<file path="src/rtl/elevator_request_scheduler_pkg.sv">
// Shared definitions for the elevator request scheduler: FSM state encoding,
// travel-direction constants and default sizing of the building/dwell time.
package elevator_pkg;

    localparam int DEFAULT_NUM_FLOORS   = 8;
    localparam int DEFAULT_FLOOR_W      = 3;
    localparam int DEFAULT_SERVE_CYCLES = 6;

    typedef enum logic [1:0] {
        IDLE  = 2'b00,
        UP    = 2'b01,
        DOWN  = 2'b10,
        SERVE = 2'b11
    } state_t;

    // Remembered direction of the last trip, used by SCAN to keep sweeping
    localparam logic DIR_UP   = 1'b0;
    localparam logic DIR_DOWN = 1'b1;

endpackage

</file>
<file path="src/rtl/elevator_request_scheduler_call_search.sv">
// Combinational search over the outstanding-call mask relative to the car.
// Reports whether any call lies above / below the car and the distance to
// the nearest such call on each side (0 when there is none on that side).
module elevator_call_search
    import elevator_pkg::*;
#(
    parameter int NUM_FLOORS = DEFAULT_NUM_FLOORS,
    parameter int FLOOR_W    = DEFAULT_FLOOR_W
) (
    input  logic [NUM_FLOORS-1:0] pending,
    input  logic [FLOOR_W-1:0]    current_floor,
    output logic                  any_above,
    output logic                  any_below,
    output logic [FLOOR_W:0]      nearest_up_dist,
    output logic [FLOOR_W:0]      nearest_down_dist
);

    // One extra bit so distances and floor indices never wrap
    localparam int DW = FLOOR_W + 1;

    logic [DW-1:0] car_pos;

    assign car_pos = {1'b0, current_floor};

    // Scan upward for the first call above the car: that one is the nearest
    always_comb begin
        any_above       = 1'b0;
        nearest_up_dist = '0;
        for (int i = 0; i < NUM_FLOORS; i++) begin
            if (pending[i] && (DW'(i) > car_pos) && !any_above) begin
                any_above       = 1'b1;
                nearest_up_dist = DW'(i) - car_pos;
            end
        end
    end

    // Scan downward for the first call below the car: that one is the nearest
    always_comb begin
        any_below         = 1'b0;
        nearest_down_dist = '0;
        for (int i = NUM_FLOORS - 1; i >= 0; i--) begin
            if (pending[i] && (DW'(i) < car_pos) && !any_below) begin
                any_below         = 1'b1;
                nearest_down_dist = car_pos - DW'(i);
            end
        end
    end

endmodule

</file>
<file path="src/rtl/elevator_request_scheduler.sv">
// Dispatcher in front of the elevator control FSM. Latches floor calls,
// tracks the car position from floor-sensor pulses and picks the travel
// direction with a SCAN policy, holding the car at each served floor for a
// dwell period that door activity or a fresh call at that floor extends.
module elevator_request_scheduler
    import elevator_pkg::*;
#(
    parameter int NUM_FLOORS   = DEFAULT_NUM_FLOORS,
    parameter int FLOOR_W      = DEFAULT_FLOOR_W,
    parameter int SERVE_CYCLES = DEFAULT_SERVE_CYCLES
) (
    input  logic                  clk,
    input  logic                  reset_n,
    input  logic [NUM_FLOORS-1:0] call_req,
    input  logic                  floor_arrive,
    input  logic                  door_hold,
    output logic                  move_up,
    output logic                  move_down,
    output logic                  extra_waiting,
    output logic [FLOOR_W-1:0]    current_floor,
    output logic [NUM_FLOORS-1:0] pending,
    output logic                  serving
);

    localparam int                 DWELL_W    = $clog2(SERVE_CYCLES + 1);
    localparam logic [DWELL_W-1:0] DWELL_LOAD = DWELL_W'(SERVE_CYCLES);
    localparam logic [FLOOR_W-1:0] TOP_FLOOR  = FLOOR_W'(NUM_FLOORS - 1);

    state_t                  state_q;
    logic                    dir_mem_q;
    logic [FLOOR_W-1:0]      current_floor_q;
    logic [NUM_FLOORS-1:0]   pending_q;
    logic [DWELL_W-1:0]      dwell_q;

    logic [FLOOR_W-1:0]      next_floor;
    logic [NUM_FLOORS-1:0]   here_mask;
    logic [NUM_FLOORS-1:0]   next_mask;
    logic [NUM_FLOORS-1:0]   set_mask;
    logic [NUM_FLOORS-1:0]   clr_mask;
    logic [NUM_FLOORS-1:0]   pending_d;
    logic                    call_here;
    logic                    arrive_ok;
    logic                    arrive_hit;
    logic                    latch_block;
    logic                    extra_wait_c;
    logic                    idle_go_up;

    logic                    any_above;
    logic                    any_below;
    logic [FLOOR_W:0]        nearest_up_dist;
    logic [FLOOR_W:0]        nearest_down_dist;

    elevator_call_search #(
        .NUM_FLOORS (NUM_FLOORS),
        .FLOOR_W    (FLOOR_W)
    ) u_call_search (
        .pending           (pending_q),
        .current_floor     (current_floor_q),
        .any_above         (any_above),
        .any_below         (any_below),
        .nearest_up_dist   (nearest_up_dist),
        .nearest_down_dist (nearest_down_dist)
    );

    // The floor the car reaches on the next sensor pulse in its current direction
    assign next_floor = (state_q == DOWN) ? (current_floor_q - FLOOR_W'(1))
                                          : (current_floor_q + FLOOR_W'(1));

    // One-hot masks for the car's floor and the floor it is about to reach
    always_comb begin
        here_mask = '0;
        next_mask = '0;
        for (int i = 0; i < NUM_FLOORS; i++) begin
            here_mask[i] = (FLOOR_W'(i) == current_floor_q);
            next_mask[i] = (FLOOR_W'(i) == next_floor);
        end
    end

    // Arrival qualification, call masking and next outstanding-call mask
    always_comb begin
        call_here    = |(call_req & here_mask);
        arrive_ok    = floor_arrive &&
                       (((state_q == UP)   && (current_floor_q != TOP_FLOOR)) ||
                        ((state_q == DOWN) && (current_floor_q != '0)));
        arrive_hit   = arrive_ok && |(pending_q & next_mask);
        latch_block  = (state_q == IDLE) || (state_q == SERVE);
        set_mask     = latch_block ? (call_req & ~here_mask) : call_req;
        clr_mask     = arrive_ok ? next_mask : '0;
        pending_d    = (pending_q | set_mask) & ~clr_mask;
        extra_wait_c = (state_q == SERVE) && (door_hold || call_here);
        idle_go_up   = any_above && (!any_below || (nearest_up_dist <= nearest_down_dist));
    end

    // Scheduler FSM together with car position, call register and dwell timer
    always_ff @(posedge clk or negedge reset_n) begin
        if (!reset_n) begin
            state_q         <= IDLE;
            dir_mem_q       <= DIR_UP;
            current_floor_q <= '0;
            pending_q       <= '0;
            dwell_q         <= '0;
        end else begin
            pending_q <= pending_d;
            unique case (state_q)
                IDLE: begin
                    if (call_here) begin
                        state_q <= SERVE;
                        dwell_q <= DWELL_LOAD;
                    end else if (idle_go_up) begin
                        state_q   <= UP;
                        dir_mem_q <= DIR_UP;
                    end else if (any_below) begin
                        state_q   <= DOWN;
                        dir_mem_q <= DIR_DOWN;
                    end
                end
                UP, DOWN: begin
                    if (arrive_ok) begin
                        current_floor_q <= next_floor;
                        if (arrive_hit) begin
                            state_q <= SERVE;
                            dwell_q <= DWELL_LOAD;
                        end
                    end
                end
                SERVE: begin
                    if (extra_wait_c) begin
                        dwell_q <= DWELL_LOAD;
                    end else if (dwell_q != '0) begin
                        dwell_q <= dwell_q - DWELL_W'(1);
                    end else if ((dir_mem_q == DIR_UP) && any_above) begin
                        state_q   <= UP;
                        dir_mem_q <= DIR_UP;
                    end else if (any_below) begin
                        state_q   <= DOWN;
                        dir_mem_q <= DIR_DOWN;
                    end else if (any_above) begin
                        state_q   <= UP;
                        dir_mem_q <= DIR_UP;
                    end else begin
                        state_q <= IDLE;
                    end
                end
                default: begin
                    state_q <= IDLE;
                end
            endcase
        end
    end

    assign move_up       = (state_q == UP);
    assign move_down     = (state_q == DOWN);
    assign serving       = (state_q == SERVE);
    assign extra_waiting = extra_wait_c;
    assign current_floor = current_floor_q;
    assign pending       = pending_q;

endmodule
</file>
<file path="config.mk">
export PLATFORM = asap7
export DESIGN_NAME = elevator_request_scheduler
export DESIGN_NICKNAME = d
export VERILOG_FILES = /design/src/rtl/elevator_request_scheduler_pkg.sv /design/src/rtl/elevator_request_scheduler_call_search.sv /design/src/rtl/elevator_request_scheduler.sv
export SDC_FILE = /design/constraint.sdc
export NUM_CORES = 1
export LEC_CHECK = 0
export ABC_AREA = 1
export BUFFER_PORTS_ARGS = -buffer_cell BUFx2_ASAP7_75t_R
export CORE_ASPECT_RATIO = 1.2
export CORE_MARGIN = 0.5
export CORE_UTILIZATION = 31
export CORNER = TC
export CTS_BUF_LIST = BUFx4_ASAP7_75t_R BUFx8_ASAP7_75t_R
export DETAILED_ROUTE_END_ITERATION = 7
export PLACE_DENSITY = 0.56
export SLEW_MARGIN = 30
export SYNTH_ARGS = -nofsm -noshare
export SYNTH_HDL_FRONTEND = slang
export SYNTH_SLANG_ARGS = --single-unit
</file>
<file path="constraint.sdc">
# times in ps, capacitances in fF
create_clock -name clk -period 370 [get_ports clk]
set_input_delay 18.5 -clock clk [delete_from_list [all_inputs] [get_ports clk]]
set_output_delay 18.5 -clock clk [all_outputs]
set_load 10 [all_outputs]
</file>
=== Yosys cells after proc, flatten, opt, wreduce, memory -nomap -nowiden ===
Index checks and enable logic that the tools add are counted.

* Muxes and demuxes: 59
* $lt $le $gt $ge: 16
* Reductions and logical operators: 66
* Equal/unequal tests: 28
* Add/subtract/negate cells: 17
* Bitwise logic cells: 8

{| class="wikitable"
|+ Operator list
! cell !! number
|-
| 4-bit 2-to-1 mux || 15
|-
| 1-bit logical AND || 35
|-
| 8-bit bitwise AND || 4
|-
| 3-bit == test, first input constant || 8
|-
| 1-bit 2-to-1 mux || 24
|-
| 2-bit 2-to-1 mux || 9
|-
| 3-bit 2-to-1 mux || 6
|-
| 8-bit 2-to-1 mux || 2
|-
| 8-bit NOT || 2
|-
| 8-bit OR reduction || 2
|-
| 3-bit by 3-bit subtractor with 4-bit output, first input constant || 4
|-
| 3-bit by 3-bit subtractor with 4-bit output, second input constant || 4
|-
| 1-bit logical NOT || 14
|-
| 2-bit by 3-bit == test with 1-bit output, first input constant || 4
|-
| 3-bit > comparator, first input constant || 4
|-
| 3-bit less-than comparator, first input constant || 4
|-
| 2-bit != test, second input constant || 6
|-
| 3-bit one-hot mux with 3 select lines || 1
|-
| 8-bit OR || 1
|-
| 2-bit by 3-bit subtractor with 4-bit output, first input constant || 2
|-
| 3-bit by 2-bit subtractor with 4-bit output, second input constant || 2
|-
| 1-bit by 3-bit == test with 1-bit output, first input constant || 2
|-
| 2-bit by 3-bit > comparator with 1-bit output, first input constant || 2
|-
| 3-bit logical NOT || 2
|-
| other kinds (26) || 35
|}

* Bits of input ports: 12
* Register bits after elaboration: 17
* Word-level logic and storage cells: 199
* Output and inout bits: 15

=== Logic depth before layout (Yosys ltp) ===
Gate-level depths: netlist of the first run.

* Depth after elaboration: 30
* Mapped depth: 16
* Gate-level depth less buffers: 15

=== Hierarchy ===
From an unflattened synthesis of the first run, not the netlist that was laid out.

* Cells, all modules: 330
* Area, all modules: 37.573 µm²

{| class="wikitable"
|+ Modules (own cells, without submodules)
! module !! area an instance (µm²) !! cells an instance !! sequential area each (µm²) !! times used
|-
| elevator_request_scheduler || 26.390 || 218 || 6.444 || 1
|-
| elevator_call_search || 11.183 || 112 || 0.000 || 1
|}

=== Least setup slack after synthesis of the first run ===
No wires, ideal clock.

* Kind: register to register
* From: register state_q[0]
* To: register dwell_q[0]
* Buffers on the path: 0
* Setup time: 18.7 ps
* Cell stages (with the launch flop): 15
* Setup slack: -17.0 ps
* Clock period less this slack: 387.0 ps
* Data required time: 351.3 ps
* Arrival: 368.2 ps
* Cell sequence: DFFASRHQNx1 -> INVx2 -> NOR2x1 -> NOR2x1 -> INVx1 -> NAND2x1 -> AND2x2 -> NOR2x2 -> NOR2x2 -> AO21x1 -> NOR2x1 -> AOI21x1 -> OR2x2 -> NAND2x2 -> AO21x2

* Word-level cells in the longest chain between the ends: 8
* Elaborated cells between the ends (all ways): 29
* Those cells by class: eq/ne (14); mux (3); bitwise (1); reduce/logical (11)

{| class="wikitable"
|+ RTL lines
! what !! RTL line !! source
|-
| start, declared || elevator_request_scheduler.sv:29 || <nowiki>state_t state_q;</nowiki>
|-
| start signal, assigned || elevator_request_scheduler.sv:97 || <nowiki>state_q <= IDLE;</nowiki>
|-
| start signal, assigned || elevator_request_scheduler.sv:107 || <nowiki>state_q <= SERVE;</nowiki>
|-
| start signal, assigned || elevator_request_scheduler.sv:110 || <nowiki>state_q <= UP;</nowiki>
|-
| 2-bit == test * || n/a ||
|-
| net move_down || elevator_request_scheduler.sv:18 || <nowiki>output logic move_down,</nowiki>
|-
| 3-bit 2-to-1 mux || elevator_request_scheduler.sv:66 || <nowiki>assign next_floor = (state_q == DOWN) ? (current_floor_q - FLOOR_W'(1))</nowiki>
|-
| 1-bit by 3-bit == test with 1-bit output (tied with other cells) || elevator_request_scheduler.sv:75 || <nowiki>next_mask[i] = (FLOOR_W'(i) == next_floor);</nowiki>
|-
| 8-bit bitwise AND || elevator_request_scheduler.sv:85 || <nowiki>arrive_hit = arrive_ok && |(pending_q & next_mask);</nowiki>
|-
| 8-bit OR reduction || elevator_request_scheduler.sv:85 ||
|-
| 1-bit logical AND || elevator_request_scheduler.sv:85 ||
|-
| 2-bit != test (no line) || n/a ||
|-
| 4-bit AND reduction (no line) || n/a ||
|-
| end signal, assigned || elevator_request_scheduler.sv:130 || <nowiki>dwell_q <= dwell_q - DWELL_W'(1);</nowiki>
|-
| end, declared || elevator_request_scheduler.sv:33 || <nowiki>logic [DWELL_W-1:0] dwell_q;</nowiki>
|}

Mark *: on every way through the listed nets, which the timed path passes. The rest lies on a longest branch.
A chain may end at the register's enable or synchronous reset.

=== Worst setup path in the final report of the first run ===
* From: register current_floor_q[1] (netlist: current_floor[1])
* To: register dwell_q[0]

* Word-level cells in the longest chain between the ends: 8
* Elaborated cells between the ends (all ways): 39
* Those cells by class: add/sub (2); eq/ne (19); mux (3); bitwise (2); reduce/logical (13)

{| class="wikitable"
|+ RTL lines
! what !! RTL line !! source
|-
| start, declared || elevator_request_scheduler.sv:31 || <nowiki>logic [FLOOR_W-1:0] current_floor_q;</nowiki>
|-
| start signal, assigned || elevator_request_scheduler.sv:119 || <nowiki>current_floor_q <= next_floor;</nowiki>
|-
| 3-bit by 1-bit adder with 3-bit output / 3-bit by 1-bit subtractor with 3-bit output (equally long branches) || elevator_request_scheduler.sv:67, elevator_request_scheduler.sv:66 ||
|-
| 3-bit 2-to-1 mux || elevator_request_scheduler.sv:66 ||
|-
| 1-bit by 3-bit == test with 1-bit output (tied with other cells) || elevator_request_scheduler.sv:75 ||
|-
| 8-bit bitwise AND || elevator_request_scheduler.sv:85 ||
|-
| 8-bit OR reduction || elevator_request_scheduler.sv:85 ||
|-
| 1-bit logical AND || elevator_request_scheduler.sv:85 ||
|-
| 2-bit != test (no line) || n/a ||
|-
| 4-bit AND reduction (no line) || n/a ||
|}

Several ways; a longest one is shown, not always the timed one.

==> metrics.md, run 1 <==
| Metric | Value |
|---|---|
| Outcome | `finished with violations` |
| Violated checks | `setup timing` |
| Via count of the routed design | `roughly 3000` |
| Average wire per cell in the routed design | `roughly 1.7 um` |
| Sequential share of power | `0.077` |
| Slowest CP cell | `DFFASRHQNx1_ASAP7_75t_R` |
| IR drop worst, VDD | `4340 uV` |
| Tightest Hold Check Type | `input pin to register` |
| Initial DRT Pass Iterations | `2` |
| Flip-flop cell with the highest count after synthesis | `DFFASRHQNx1_ASAP7_75t_R` |
| Number of warning messages in the yosys log | `1` |
| Critical Setup Path Class | `register to register` |
| Global router's overall resource usage | `0.0772` |
| Area growth, synth to finish | `28.1%` |
| Top achievable clock speed | `2660 MHz` |
| Post-DP HPWL | `between 700 and 800 um` |
| Vertical extent of the die | `13.4 um` |
| Mapped cell area | `a little under 40 um2` |
| Switching portion of total power | `0.568` |
| Proportion of netlist area held by the largest area contributor | `0.163` |
| CP Capture Type | `register` |
| Slew Limit Fails | `0` |
| Worst setup slack after layout | `-6.63 ps` |
| Post-Syn Instances | `between 300 and 400` |
| Internal power | `452 uW` |
| Clock Sink Count | `17` |
| Final wirelength | `around 900 um` |
| Final critical path time including I/O delays and setup | `between 300 and 400 ps` |
| Die ar. | `151 um2` |
| Switching power | `between 500 and 600 uW` |
| Power per cell area | `just over 20000 nW/um2` |
| Detailed-route vias per instance | `slightly below 6` |
| Synth top area cells | `DFFASRHQNx1_ASAP7_75t_R 16%, NOR2x1_ASAP7_75t_R 12%, NAND2x1_ASAP7_75t_R 8.6%, AOI21x1_ASAP7_75t_R 6.2%, NOR2x2_ASAP7_75t_R 5.9%` |
| Post-synthesis sequential area ratio | `0.163` |
| Setup repair after global routing missed its margin | `true` |
| X dimension of the die | `11.3 um` |
| Max-Cap Viols | `0` |
| Clock network fraction of design power | `0.036` |
| Util after Layout | `0.406` |
| Vias in the first global route | `2912` |
| Library cell occupying the most area in the post-synthesis netlist | `DFFASRHQNx1_ASAP7_75t_R` |
| Global route total overflow | `0` |
| Core Box Area | `roughly 120 um2` |
| Pre-CTS setup slack | `-2.70 ps` |
| CTS H-Tree Depth | `1` |
| Fin crit share | `1.02` |
| Setup clock skew after layout | `roughly 2.5 ps` |
| Number of register bits inferred by synthesis | `17` |
| Worst-path cell chain | `BUFx6f -> NAND2x2 -> BUFx3 -> NOR2x1 -> INVx1 -> NAND2x1 -> AND2x2 -> NOR2x2 -> NOR2x2 -> AO21x1 -> NOR2x1 -> AOI21x1 -> OR2x2 -> NAND2x2 -> AO21x2` |
| Insertion delay to the later sink of the worst-skew pair | `slightly above 50 ps` |
| Number of violations reported at the end of detailed-routing iteration 0 | `14` |
| Setup violations, final | `4` |
| Syn_area_per_cell | `0.120 um2` |
| Number of buffers inserted during clock tree synthesis | `3` |
| Starting density of the core | `0.317` |
| Required time at the endpoint of the critical path | `406 ps` |
| Clk Tree Root Cell | `BUFx4_ASAP7_75t_R` |
| Proportion of synthesized flip-flops having asynchronous set or reset | `1.00` |
| Kind of launch point of the worst setup path | `register` |
| Buffers & Inverters on Critical Path | `3` |
| Placed instance area | `approximately 47 um2` |
| Dominant cell by count in the synthesized netlist | `NOR2x1_ASAP7_75t_R` |
| Fin Hold WS | `roughly 0.64 ps` |
| Number of routed nets with antenna violations | `0` |
| Total of buffers placed on input and output ports | `26` |
| CTS Buffer Depth | `2` |
| Transition time at the pin with the least slew margin | `about 80 ps` |
| Fraction of layout cells with a size suffix above 1 | `0.418` |
| Synth top cells by count | `55 x NOR2x1_ASAP7_75t_R, 39 x INVx1_ASAP7_75t_R, 39 x NAND2x1_ASAP7_75t_R, 21 x AOI21x1_ASAP7_75t_R, 19 x OAI21x1_ASAP7_75t_R` |
| Kind of cell adding the most delay to the critical path | `simple AND/OR/NAND/NOR gates` |
| First-pass GRT wire length | `1440 um` |
| Library cells used by synthesis | `36` |
| Max FO, Critical Path | `6` |
| Antenna diodes | `0` |
| Hold Violations, Final | `0` |
| IO Count | `27` |
| Non-Filler Cell Area, Final | `~50 um2` |
| DRC violations left | `0` |
| Clock input transition at the sequential cells of the worst setup and hold paths | `between 20 and 25 ps` |
| Power share of the combinational group | `0.887` |
| Placer Congestion | `~0.55` |
| Crit path arrival time | `413 ps` |
| CTS tree | `built` |
| Largest net degree at the start of global routing | `18` |
| Post-layout net count | `444` |
| Max-slew headroom | `0.750` |
| Std cell rows | `45` |
| Setup TNS | `-15.6 ps` |
| Slowest stage delay, CP | `around 70 ps` |
| Leakage component of the power | `about 43 nW` |
## power by group through the flow
| stage | clock (mW) | combinational [mW] | sequential (mW) |
|---|---|---|---|
| global route | 0.0398 | 0.971 | 0.0813 |
| global placement | 0 | 0.842 | 0.0805 |
| floorplan | 0 | 0.725 | 0.0800 |
| detailed placement | 0 | 0.844 | 0.0809 |
| finish | 0.0374 | 0.928 | 0.0803 |
| CTS | 0.0380 | 0.881 | 0.0796 |
## worst paths after layout
kind	startpoint	depth (start not counted)	slack, ps	end
min in group asynchronous	reset_n	3	2	dwell_q[0]$_DFFE_PN0P_
min reg2reg	dwell_q[1]$_DFFE_PN0P_	1	61	dwell_q[1]$_DFFE_PN0P_
max in group asynchronous	reset_n	3	344	pending[1]$_DFF_PN0_
min	call_req[3]	4	0.6	pending[3]$_DFF_PN0_
max	current_floor[1]$_DFFE_PN0P_	15	-7	dwell_q[0]$_DFFE_PN0P_
max reg2reg	current_floor[1]$_DFFE_PN0P_	15	-7	dwell_q[0]$_DFFE_PN0P_
## cell families (layout without fill, tap and decap cells)
kind of cell    after synthesis  count (layout)  synth area share
flops                        17              17             0.163
xor+xnor                      2               2           0.00812
buf+inv                      63             149             0.116
simple gates                172             172             0.498
other cells                   1              17           0.00111
compound gates               74              74             0.214
## timing repair
item / 4_1_cts / 5_1_grt
endpoints found under the setup margin: 2 / 7
pin swaps: 2 / 16
resized for setup: 7 / 13
endpoints found under the hold margin: 19 / 0
setup buffers: 11 / 9
hold buffers: 4 / 0
## cell type report
cell class                 count  area (um2)
clock buffer                   4       0.408
fill                         614        74.0
sequential                    17        6.44
multi-input combinational    248        29.1
tap                           90        2.62
timing repair buffer          93        8.70
inverter                      52        2.62
tie                           17       0.744
## metrics by stage
| stage | power (mW) | cells |
|---|---|---|
| finish | 1.05 | 521 |
| global route | 1.09 | 521 |
| CTS | 0.998 | 512 |
| detailed placement | 0.925 | 493 |
| global placement | 0.923 | 493 |
| floorplan | 0.805 | 345 |
## tightest hold or removal path, delay by kind of cell
kind | cells | cell delay [ps]
compound gates | 2 | 25
buf+inv | 2 | 24
## registers in the layout, indices dropped and copies added (netlist names)
signal / flops
pending: 8
state_q: 2
current_floor: 3
dwell_q: 3
dir_mem_q: 1
## cell usage in the layout (no fill, tap or decap), drive strengths merged
cell,count
NAND2,45
OA211,1
XOR2,2
AOI22,7
BUF,97
AOI21,21
NOR3,9
OAI22,1
NOR2,71
AND3,7
INV,52
OAI21,19
OA22,2
DFFASRHQN,17
AND2,15
OA21,7
TIEHI,17
AND4,3
OR3,2
NAND3,19
OR2,1
AO21,15
AOI211,1
## per-layer routing
layer | up-vias | GRT usage | wire [um]
M4 | 30 | 0.00762 | 32
M5 | 0 | 0.0250 | 29
M2 | 1661 | 0.166 | 336
M3 | 104 | 0.171 | 498
M1 | 1226 | - | -
M6 | 0 | 0 | 0
M7 | - | 0 | 0
Power figures use the tool's default switching activity.
==> run 2: changes to the inputs <==
- CTS_BUF_LIST: BUFx4_ASAP7_75t_R BUFx8_ASAP7_75t_R -> not set
- clock period: 370 -> 420 ps (I/O delays scaled with it)
==> run 2 against run 1 <==
Net effect: the run now ends clean; first-iteration DRC count shrank 29%; combinational power is 27% lower; critical path depth decreased by 6; sequential share of layout area grew 1.9 points; non-clock buffer count is 56 lower; worst hold slack improved by 2.7 ps; routed wire length down 6.8%; setup slack better by 25 ps.
==> metrics.md, run 2 (same netlist as run 1, synthesis figures left out) <==
| Metric | Value |
|---|---|
| Power share of the combinational group | `0.870 (-0.017)` |
| Tightest Hold Check Type | `input pin to register` |
| Slowest stage delay, CP | `62 ps (-7 ps)` |
| Total of buffers placed on input and output ports | `26 (unchanged)` |
| Vias in the first global route | `2697 (-7.4%)` |
| IO Count | `27 (unchanged)` |
| Die ar. | `151 um2 (unchanged)` |
| Commonest non-fill, non-tap cells in the layout | `55 x NOR2x1_ASAP7_75t_R, 39 x INVx1_ASAP7_75t_R, 39 x NAND2x1_ASAP7_75t_R, 30 x BUFx2_ASAP7_75t_R, 21 x AOI21x1_ASAP7_75t_R` |
| Critical Setup Path Class | `register to output port` |
| Util after Layout | `0.354 (-0.0520)` |
| M4 Routed Length | `37 um (+16%)` |
| Internal power | `291 uW (-36%)` |
| Worst setup slack after layout | `18.3 ps (+24.9 ps)` |
| Setup TNS | `0 ps (+15.6 ps)` |
| Hold Path Stages | `4 (unchanged)` |
| Std cell rows | `45 (unchanged)` |
| M2 layer wirelength in the final routing | `320 um (-4.8%)` |
| Switching portion of total power | `0.626 (+0.0577)` |
| Final critical path time including I/O delays and setup | `between 400 and 500 ps` |
| Max-Cap Viols | `0 (unchanged)` |
| Area growth, synth to finish | `11.7%` |
| Outcome | `completed` |
| Post-layout net count | `388 (-13%)` |
| Detailed-route vias per instance | `6.02 (+3.8%)` |
| Transition time at the pin with the least slew margin | `84.2 ps (+4.25 ps)` |
| Clock Sink Count | `17 (unchanged)` |
| Total Power Consumption | `776 uW (-26%)` |
| Fin crit share | `0.957` |
| Number of violations reported at the end of detailed-routing iteration 0 | `10 (-4)` |
| Hold Violations, Final | `0 (unchanged)` |
| Buffers & Inverters on Critical Path | `3 (unchanged)` |
| Path length in cells of the critical path | `9 (-6)` |
| Number of flip-flops under the largest register name | `8 (unchanged)` |
| CTS H-Tree Depth | `1 (unchanged)` |
| Crit path arrival time | `381 ps (-32 ps)` |
| Core Box Area | `125 um2 (unchanged)` |
| IR drop worst, VDD | `3390 uV (-22%)` |
| CTS Buffer Depth | `2 (unchanged)` |
| Clock input transition at the sequential cells of the worst setup and hold paths | `20 ps (about the same)` |
| Post-DP HPWL | `713 um (-7.3%)` |
| Starting density of the core | `0.317 (unchanged)` |
| Number of routed nets with antenna violations | `0 (unchanged)` |
| Final wirelength | `837 um (-6.8%)` |
| Kind of cell adding the most delay to the critical path | `simple AND/OR/NAND/NOR gates` |
| Kind of launch point of the worst setup path | `register` |
| Buffer count from post-CTS setup fixing | `0 (-11)` |
| CP Capture Type | `output port` |
| Total M3 wirelength after detailed routing | `462 um (-7.2%)` |
| Setup repair after global routing missed its margin | `false` |
| Insertion delay to the later sink of the worst-skew pair | `52 ps (about the same)` |
| Placer Congestion | `0.573 (+3.4%)` |
| Average wire per cell in the routed design | `1.80 um (+4.4%)` |
| Largest net degree at the start of global routing | `18 (unchanged)` |
| Sequential share of power | `0.091 (+0.014)` |
| Antenna diodes | `0 (unchanged)` |
| Clock network fraction of design power | `0.039 (+0.003)` |
| Slowest CP cell | `DFFASRHQNx1_ASAP7_75t_R` |
| Worst Reg2Reg Path Length in Cells | `15 (unchanged)` |
| Required time at the endpoint of the critical path | `399 ps (-7 ps)` |
| Clk Tree Root Cell | `BUFx4_ASAP7_75t_R` |
| X dimension of the die | `11.3 um (unchanged)` |
| Number of buffers inserted during clock tree synthesis | `3 (unchanged)` |
| First-pass GRT wire length | `1340 um (-6.8%)` |
| Global route total overflow | `0 (unchanged)` |
| Pre-CTS setup slack | `28.0 ps (+30.7 ps)` |
| Fraction of layout cells with a size suffix above 1 | `0.307 (-0.111)` |
| Initial DRT Pass Iterations | `3 (+1)` |
| Slew Limit Fails | `0 (unchanged)` |
| Vertical extent of the die | `13.4 um (unchanged)` |
| Leakage component of the power | `32.8 nW (-24%)` |
| Setup violations, final | `0 (-4)` |
| DRC violations left | `0 (unchanged)` |
| Worst-path cell chain | `BUFx6f -> INVx5 -> NOR2x2 -> NAND2x1 -> AND4x1 -> AND2x2 -> NAND2x1 -> AND2x2 -> BUFx2` |
| Global router's overall resource usage | `0.0717 (-0.00550)` |
| Switching power | `486 uW (-18%)` |
| Power per cell area | `17600 nW/um2 (-15%)` |
| Top achievable clock speed | `~2500 MHz` |
| CTS tree | `built` |
| Setup clock skew after layout | `2.70 ps (+0.174 ps)` |
| Max-slew headroom | `0.737 (-0.0133)` |
| Via count of the routed design | `2799 (-7.3%)` |
| Max FO, Critical Path | `16 (+10)` |
| Commonest non-fill, non-tap cell in the layout | `NOR2x1_ASAP7_75t_R` |
## run 2: path summary, 6_finish.rpt
kind / startpoint / end / slack (ps)
min in group asynchronous: reset_n / dir_mem_q$_DFFE_PN0P_ / 6
worst min register to register: dwell_q[1]$_DFFE_PN0P_ / dwell_q[1]$_DFFE_PN0P_ / 62
worst min-delay path: call_req[2] / pending[2]$_DFF_PN0_ / 3
worst max-delay path: current_floor[2]$_DFFE_PN0P_ / extra_waiting / 18
max in group asynchronous: reset_n / pending[5]$_DFF_PN0_ / 390
worst max register to register: current_floor[1]$_DFFE_PN0P_ / dwell_q[0]$_DFFE_PN0P_ / 25
## run 2: worst min-delay path, cell delays in order
cell and delay, ps:
BUFx2_ASAP7_75t_R 16, INVx1_ASAP7_75t_R 7, AO21x1_ASAP7_75t_R 15, AOI22x1_ASAP7_75t_R 11
## run 2: per-layer routing
layer	part of all wire	track usage
M7	0	0
M4	0.044	0.00817
M6	0	0
M5	0.020	0.0171
M2	0.38	0.158
M3	0.55	0.160
## run 2: timing repair
item                                    4_1_cts  5_1_grt
hold endpoints to repair                     18        0
hold buffers                                  3        0
endpoints found under the setup margin        0        0
gates resized for setup                       0        0
## run 2: power groups by stage
stage | sequential, mW | clock (mW) | combinational (mW)
finish | 0.0707 | 0.0306 | 0.675
detailed placement | 0.0720 | 0 | 0.679
CTS | 0.0707 | 0.0319 | 0.681
global placement | 0.0718 | 0 | 0.677
global route | 0.0714 | 0.0331 | 0.709
floorplan | 0.0703 | 0 | 0.639
## run 2: layout make-up
| cell class | count | area [um2] |
|---|---|---|
| multi-input combinational | 248 | 28.4 |
| timing repair buffer | 37 | 2.93 |
| tap | 90 | 2.62 |
| tie | 17 | 0.744 |
| clock buffer | 4 | 0.379 |
| sequential | 17 | 6.44 |
| inverter | 52 | 2.57 |
| fill | 643 | 80.5 |
## run 2: per-stage QoR
step,std cells,instance area (um2),hold WS (ps)
3_5_place_dp,458,43.5,34.7
6_report,465,44.1,3.37
5_1_grt,465,44.1,3.38
4_1_cts,465,44.1,2.11
3_3_place_gp,458,43.5,34.4
2_1_floorplan,345,40.2,-0.163
==> run 3: changes to the inputs <==
- GPL_ROUTABILITY_DRIVEN: not set -> 0
- SYNTH_HIERARCHICAL: not set -> 1
- SYNTH_MINIMUM_KEEP_SIZE: not set -> 0
- clock period: 420 -> 430 ps (I/O delays scaled with it)
==> run 3 against run 2 <==
Net effect: die area is 4.5% lower; sequential share of layout area is 0.12 points lower; setup slack worse by 3.7 ps; utilization is 2.1 points higher.
==> metrics.md, run 3 <==
| Metric | Value |
|---|---|
| Global router's overall resource usage | `0.0688 (-0.00289)` |
| Internal power | `53.5 uW (-82%)` |
| Clock input transition at the sequential cells of the worst setup and hold paths | `20 ps (about the same)` |
| Final wirelength | `750 um (-10%)` |
| Final std cells w/o fill | `487 (+4.7%)` |
| Util after Layout | `0.375 (+0.0210)` |
| Library cells used by synthesis | `39 (+8.3%)` |
| Endpoint of the worst register-to-register path | `state_q[0]$_DFFE_PN0P_` |
| Crit path arrival time | `450 ps (+70 ps)` |
| Die ar. | `144 um2 (-4.5%)` |
| Area used by multi-input combinational logic | `26.3 um2 (-7.6%)` |
| Initial DRT Pass Iterations | `3 (unchanged)` |
| Dominant cell by count in the synthesized netlist | `INVx1_ASAP7_75t_R` |
| Hold Violations, Final | `0 (unchanged)` |
| Worst-path cell chain | `INVx4 -> NOR2x2 -> NAND2x2 -> OAI21x1 -> BUFx3 -> NOR2x1 -> AOI21x1 -> OAI21x1 -> AOI21x1 -> NAND2x1 -> INVx1 -> NOR2x1 -> MAJx2 -> AO221x1 -> AOI21x1 -> OA21x2 -> NAND2x1 -> NAND2x1` |
| Combinational family with the most area after synthesis | `simple AND/OR/NAND/NOR gates` |
| Library cell occupying the most area in the post-synthesis netlist | `DFFASRHQNx1_ASAP7_75t_R` |
| Required time at the endpoint of the critical path | `465 ps (+66 ps)` |
| CTS H-Tree Depth | `1 (unchanged)` |
| Setup clock skew after layout | `2.86 ps (+0.165 ps)` |
| Mapped cell area | `37.6 um2 (-4.9%)` |
| Syn_area_per_cell | `0.114 um2 (-5.2%)` |
| Fin crit share | `0.966` |
| Switching power | `19.7 uW (-96%)` |
| Non-Filler Cell Area, Final | `44.5 um2 (+0.86%)` |
| Worst Reg2Reg Path Length in Cells | `18 (+3)` |
| Synth top area cells | `DFFASRHQNx1_ASAP7_75t_R 17%, OAI21x1_ASAP7_75t_R 10%, NOR2x1_ASAP7_75t_R 9.5%, NAND2x1_ASAP7_75t_R 9.1%, AOI21x1_ASAP7_75t_R 7.5%` |
| Arithmetic-cell share of the synthesized area counting full adders, half adders and majority gates | `0.00349 (+0.00349)` |
| Area growth, synth to finish | `18.5%` |
| Proportion of netlist area held by the largest area contributor | `0.172 (+0.00848)` |
| Outcome | `completed` |
| Switching portion of total power | `0.270 (-0.356)` |
| Power share of the combinational group | `0.110 (-0.760)` |
| Clock network fraction of design power | `0.406 (+0.367)` |
| Number of violations reported at the end of detailed-routing iteration 0 | `25 (+15)` |
| Fraction of layout cells with a size suffix above 1 | `0.288 (-0.0184)` |
| Placed cells | `471 (+2.8%)` |
| Number of flip-flops under the largest register name | `8 (unchanged)` |
| Flip-flop cell with the highest count after synthesis | `DFFASRHQNx1_ASAP7_75t_R` |
| IO Count | `27 (unchanged)` |
| Critical Setup Path Class | `register to register` |
| Insertion delay to the later sink of the worst-skew pair | `51 ps (about the same)` |
| Max-slew headroom | `0.708 (-0.0285)` |
| CP Capture Type | `register` |
| First-pass GRT wire length | `1260 um (-5.9%)` |
| Detailed-route vias per instance | `5.68 (-5.6%)` |
| Tightest Hold Check Type | `input pin to async pin` |
| Register-to-register setup slack | `15 ps (-10 ps)` |
| Worst r2r src | `current_floor[2]$_DFFE_PN0P_` |
| Sequential share of power | `0.484 (+0.393)` |
| Buffers & Inverters on Critical Path | `3 (unchanged)` |
| DRC violations left | `0 (unchanged)` |
| Global route total overflow | `0 (unchanged)` |
| Synth top cells by count | `61 x INVx1_ASAP7_75t_R, 41 x NOR2x1_ASAP7_75t_R, 39 x NAND2x1_ASAP7_75t_R, 33 x OAI21x1_ASAP7_75t_R, 24 x AOI21x1_ASAP7_75t_R` |
| Number of buffers inserted during clock tree synthesis | `3 (unchanged)` |
| Via count of the routed design | `2768 (-1.1%)` |
| Placed instance area | `43.1 um2 (-1.0%)` |
| Setup violations, final | `0 (unchanged)` |
| Total of buffers placed on input and output ports | `26 (unchanged)` |
| Fillers | `656 (+2.0%)` |
| Starting density of the core | `0.317 (-0.000485)` |
| Post-DP HPWL | `654 um (-8.3%)` |
| Commonest non-fill, non-tap cells in the layout | `59 x INVx1_ASAP7_75t_R, 41 x NOR2x1_ASAP7_75t_R, 39 x NAND2x1_ASAP7_75t_R, 33 x OAI21x1_ASAP7_75t_R, 32 x BUFx2_ASAP7_75t_R` |
| Number of register bits inferred by synthesis | `17 (unchanged)` |
| Largest net degree at the start of global routing | `18 (unchanged)` |
| CTS Buffer Depth | `2 (unchanged)` |
| Worst Setup EP | `state_q[0]$_DFFE_PN0P_` |
| Vertical extent of the die | `13.1 um (-2.3%)` |
| Simple-gate share of the synthesized area | `0.380 (-0.118)` |
| Worst setup path startpoint | `current_floor[2]$_DFFE_PN0P_` |
| Number of warning messages in the yosys log | `33 (+32)` |
| Post-layout net count | `412 (+6.2%)` |
| Vias in the first global route | `2675 (-0.82%)` |
| CTS tree | `built` |
| Share of the synthesized netlist area taken by xor and xnor gates | `0.0128 (+0.00469)` |
| Slew Limit Fails | `0 (unchanged)` |
| Post-synthesis sequential area ratio | `0.172 (+0.00848)` |
| Max-Cap Viols | `0 (unchanged)` |
| Top achievable clock speed | `roughly 2400 MHz` |
| Kind of launch point of the worst setup path | `register` |
| Path length in cells of the critical path | `18 (+9)` |
| FF/Latch Area | `6.44 um2 (unchanged)` |
| Leakage component of the power | `45.4 nW (+38%)` |
| Transition time at the pin with the least slew margin | `93.3 ps (+9.11 ps)` |
| Slowest CP cell | `DFFASRHQNx1_ASAP7_75t_R` |
| Commonest non-fill, non-tap cell in the layout | `INVx1_ASAP7_75t_R` |
| X dimension of the die | `11.0 um (-2.3%)` |
| Average wire per cell in the routed design | `1.54 um (-14%)` |
| Power per cell area | `1650 nW/um2 (-91%)` |
| Number of routed nets with antenna violations | `0 (unchanged)` |
| Slowest stage delay, CP | `78 ps (+16 ps)` |
| Antenna diodes | `0 (unchanged)` |
| Kind of cell adding the most delay to the critical path | `compound AO/OA/AOI/OAI gates` |
| Max FO, Critical Path | `5 (-11)` |
| Compound-cell area share of the yosys netlist | `0.300 (+0.0864)` |
| Clk Tree Root Cell | `BUFx4_ASAP7_75t_R` |
| IR drop worst, VDD | `831 uV (-76%)` |
| Clock Sink Count | `17 (unchanged)` |
| Std cell rows | `44 (-2.2%)` |
| Final critical path time including I/O delays and setup | `~420 ps` |
| Post-Syn Instances | `330 (+0.30%)` |
| Proportion of synthesized flip-flops having asynchronous set or reset | `1.00 (unchanged)` |
| Core Box Area | `119 um2 (-4.8%)` |
run 3: worst min path at each step:
| stage | startpoint | to | depth (start not counted) |
|---|---|---|---|
| floorplan | reset_n | current_floor[0]$_DFFE_PN0P_ | 0 |
| global placement | reset_n | dwell_q[1]$_DFFE_PN0P_ | 1 |
| detailed placement | reset_n | dwell_q[1]$_DFFE_PN0P_ | 1 |
| CTS | call_req[1] | pending[1]$_DFF_PN0_ | 4 |
| global route | call_req[1] | pending[1]$_DFF_PN0_ | 4 |
| finish | reset_n | dwell_q[2]$_DFFE_PN0P_ | 3 |
run 3: metrics by stage:
stage | total power, mW | TNS (ps) | hold slack, ps | worst slack [ps]
CTS | 0.0744 | 0 | 2.97 | 11.0
global placement | 0.0438 | 0 | 33.8 | 15.3
global route | 0.0764 | -1.72 | 3.90 | -1.72
floorplan | 0.0407 | -62.3 | 0.337 | -37.5
detailed placement | 0.0439 | 0 | 34.3 | 10.7
finish | 0.0732 | 0 | 4.18 | 14.5
run 3: metal layers:
metal,track usage,wire [um],share of wire
M5,0.0210,20,0.027
M4,0.00697,28,0.037
M3,0.156,415,0.55
M7,0,0,0
M2,0.146,285,0.38
M6,0,0,0
run 3: kinds of logic after synthesis:
| logic type | count (synthesis) |
|---|---|
| AO/OA/AOI/OAI | 94 |
| XOR/XNOR | 3 |
| AND/OR/NAND/NOR | 133 |
| buffers and inverters | 80 |
| flip-flops | 17 |
| adder cells (fa/ha/maj) | 1 |
| other | 2 |
run 3: worst reg2reg max path: stages (launching register included):
cell and delay (ps):
DFFASRHQNx1_ASAP7_75t_R 78, INVx4_ASAP7_75t_R 20, NOR2x2_ASAP7_75t_R 19, NAND2x2_ASAP7_75t_R 12, OAI21x1_ASAP7_75t_R 23, BUFx3_ASAP7_75t_R 28, NOR2x1_ASAP7_75t_R 17, AOI21x1_ASAP7_75t_R 17
OAI21x1_ASAP7_75t_R 15, AOI21x1_ASAP7_75t_R 15, NAND2x1_ASAP7_75t_R 10, INVx1_ASAP7_75t_R 11, NOR2x1_ASAP7_75t_R 10, MAJx2_ASAP7_75t_R 26, AO221x1_ASAP7_75t_R 30, AOI21x1_ASAP7_75t_R 20
OA21x2_ASAP7_75t_R 28, NAND2x1_ASAP7_75t_R 9, NAND2x1_ASAP7_75t_R 11
run 3: power groups by stage:
stage | clock network (mW) | registers (mW) | logic [mW]
3_3_place_gp | 0 | 0.0365 | 0.00730
4_1_cts | 0.0309 | 0.0354 | 0.00809
5_1_grt | 0.0324 | 0.0354 | 0.00866
6_report | 0.0297 | 0.0355 | 0.00806
2_1_floorplan | 0 | 0.0365 | 0.00411
3_5_place_dp | 0 | 0.0365 | 0.00735
run 3: repair_timing:
item,4_1_cts,5_1_grt
resized for setup,0,1
hold endpoints to repair,20,0
setup buffers,0,6
endpoints found under the setup margin,0,1
hold buffers,5,0
run 3: area by class of cell:
class                      count  share of cell area
multi-input combinational    231               0.590
sequential                    17               0.145
timing repair buffer          59               0.106
inverter                      68              0.0730
tap                           88              0.0576
tie                           19              0.0187
clock buffer                   4             0.00852
timing repair inverter         1             0.00131
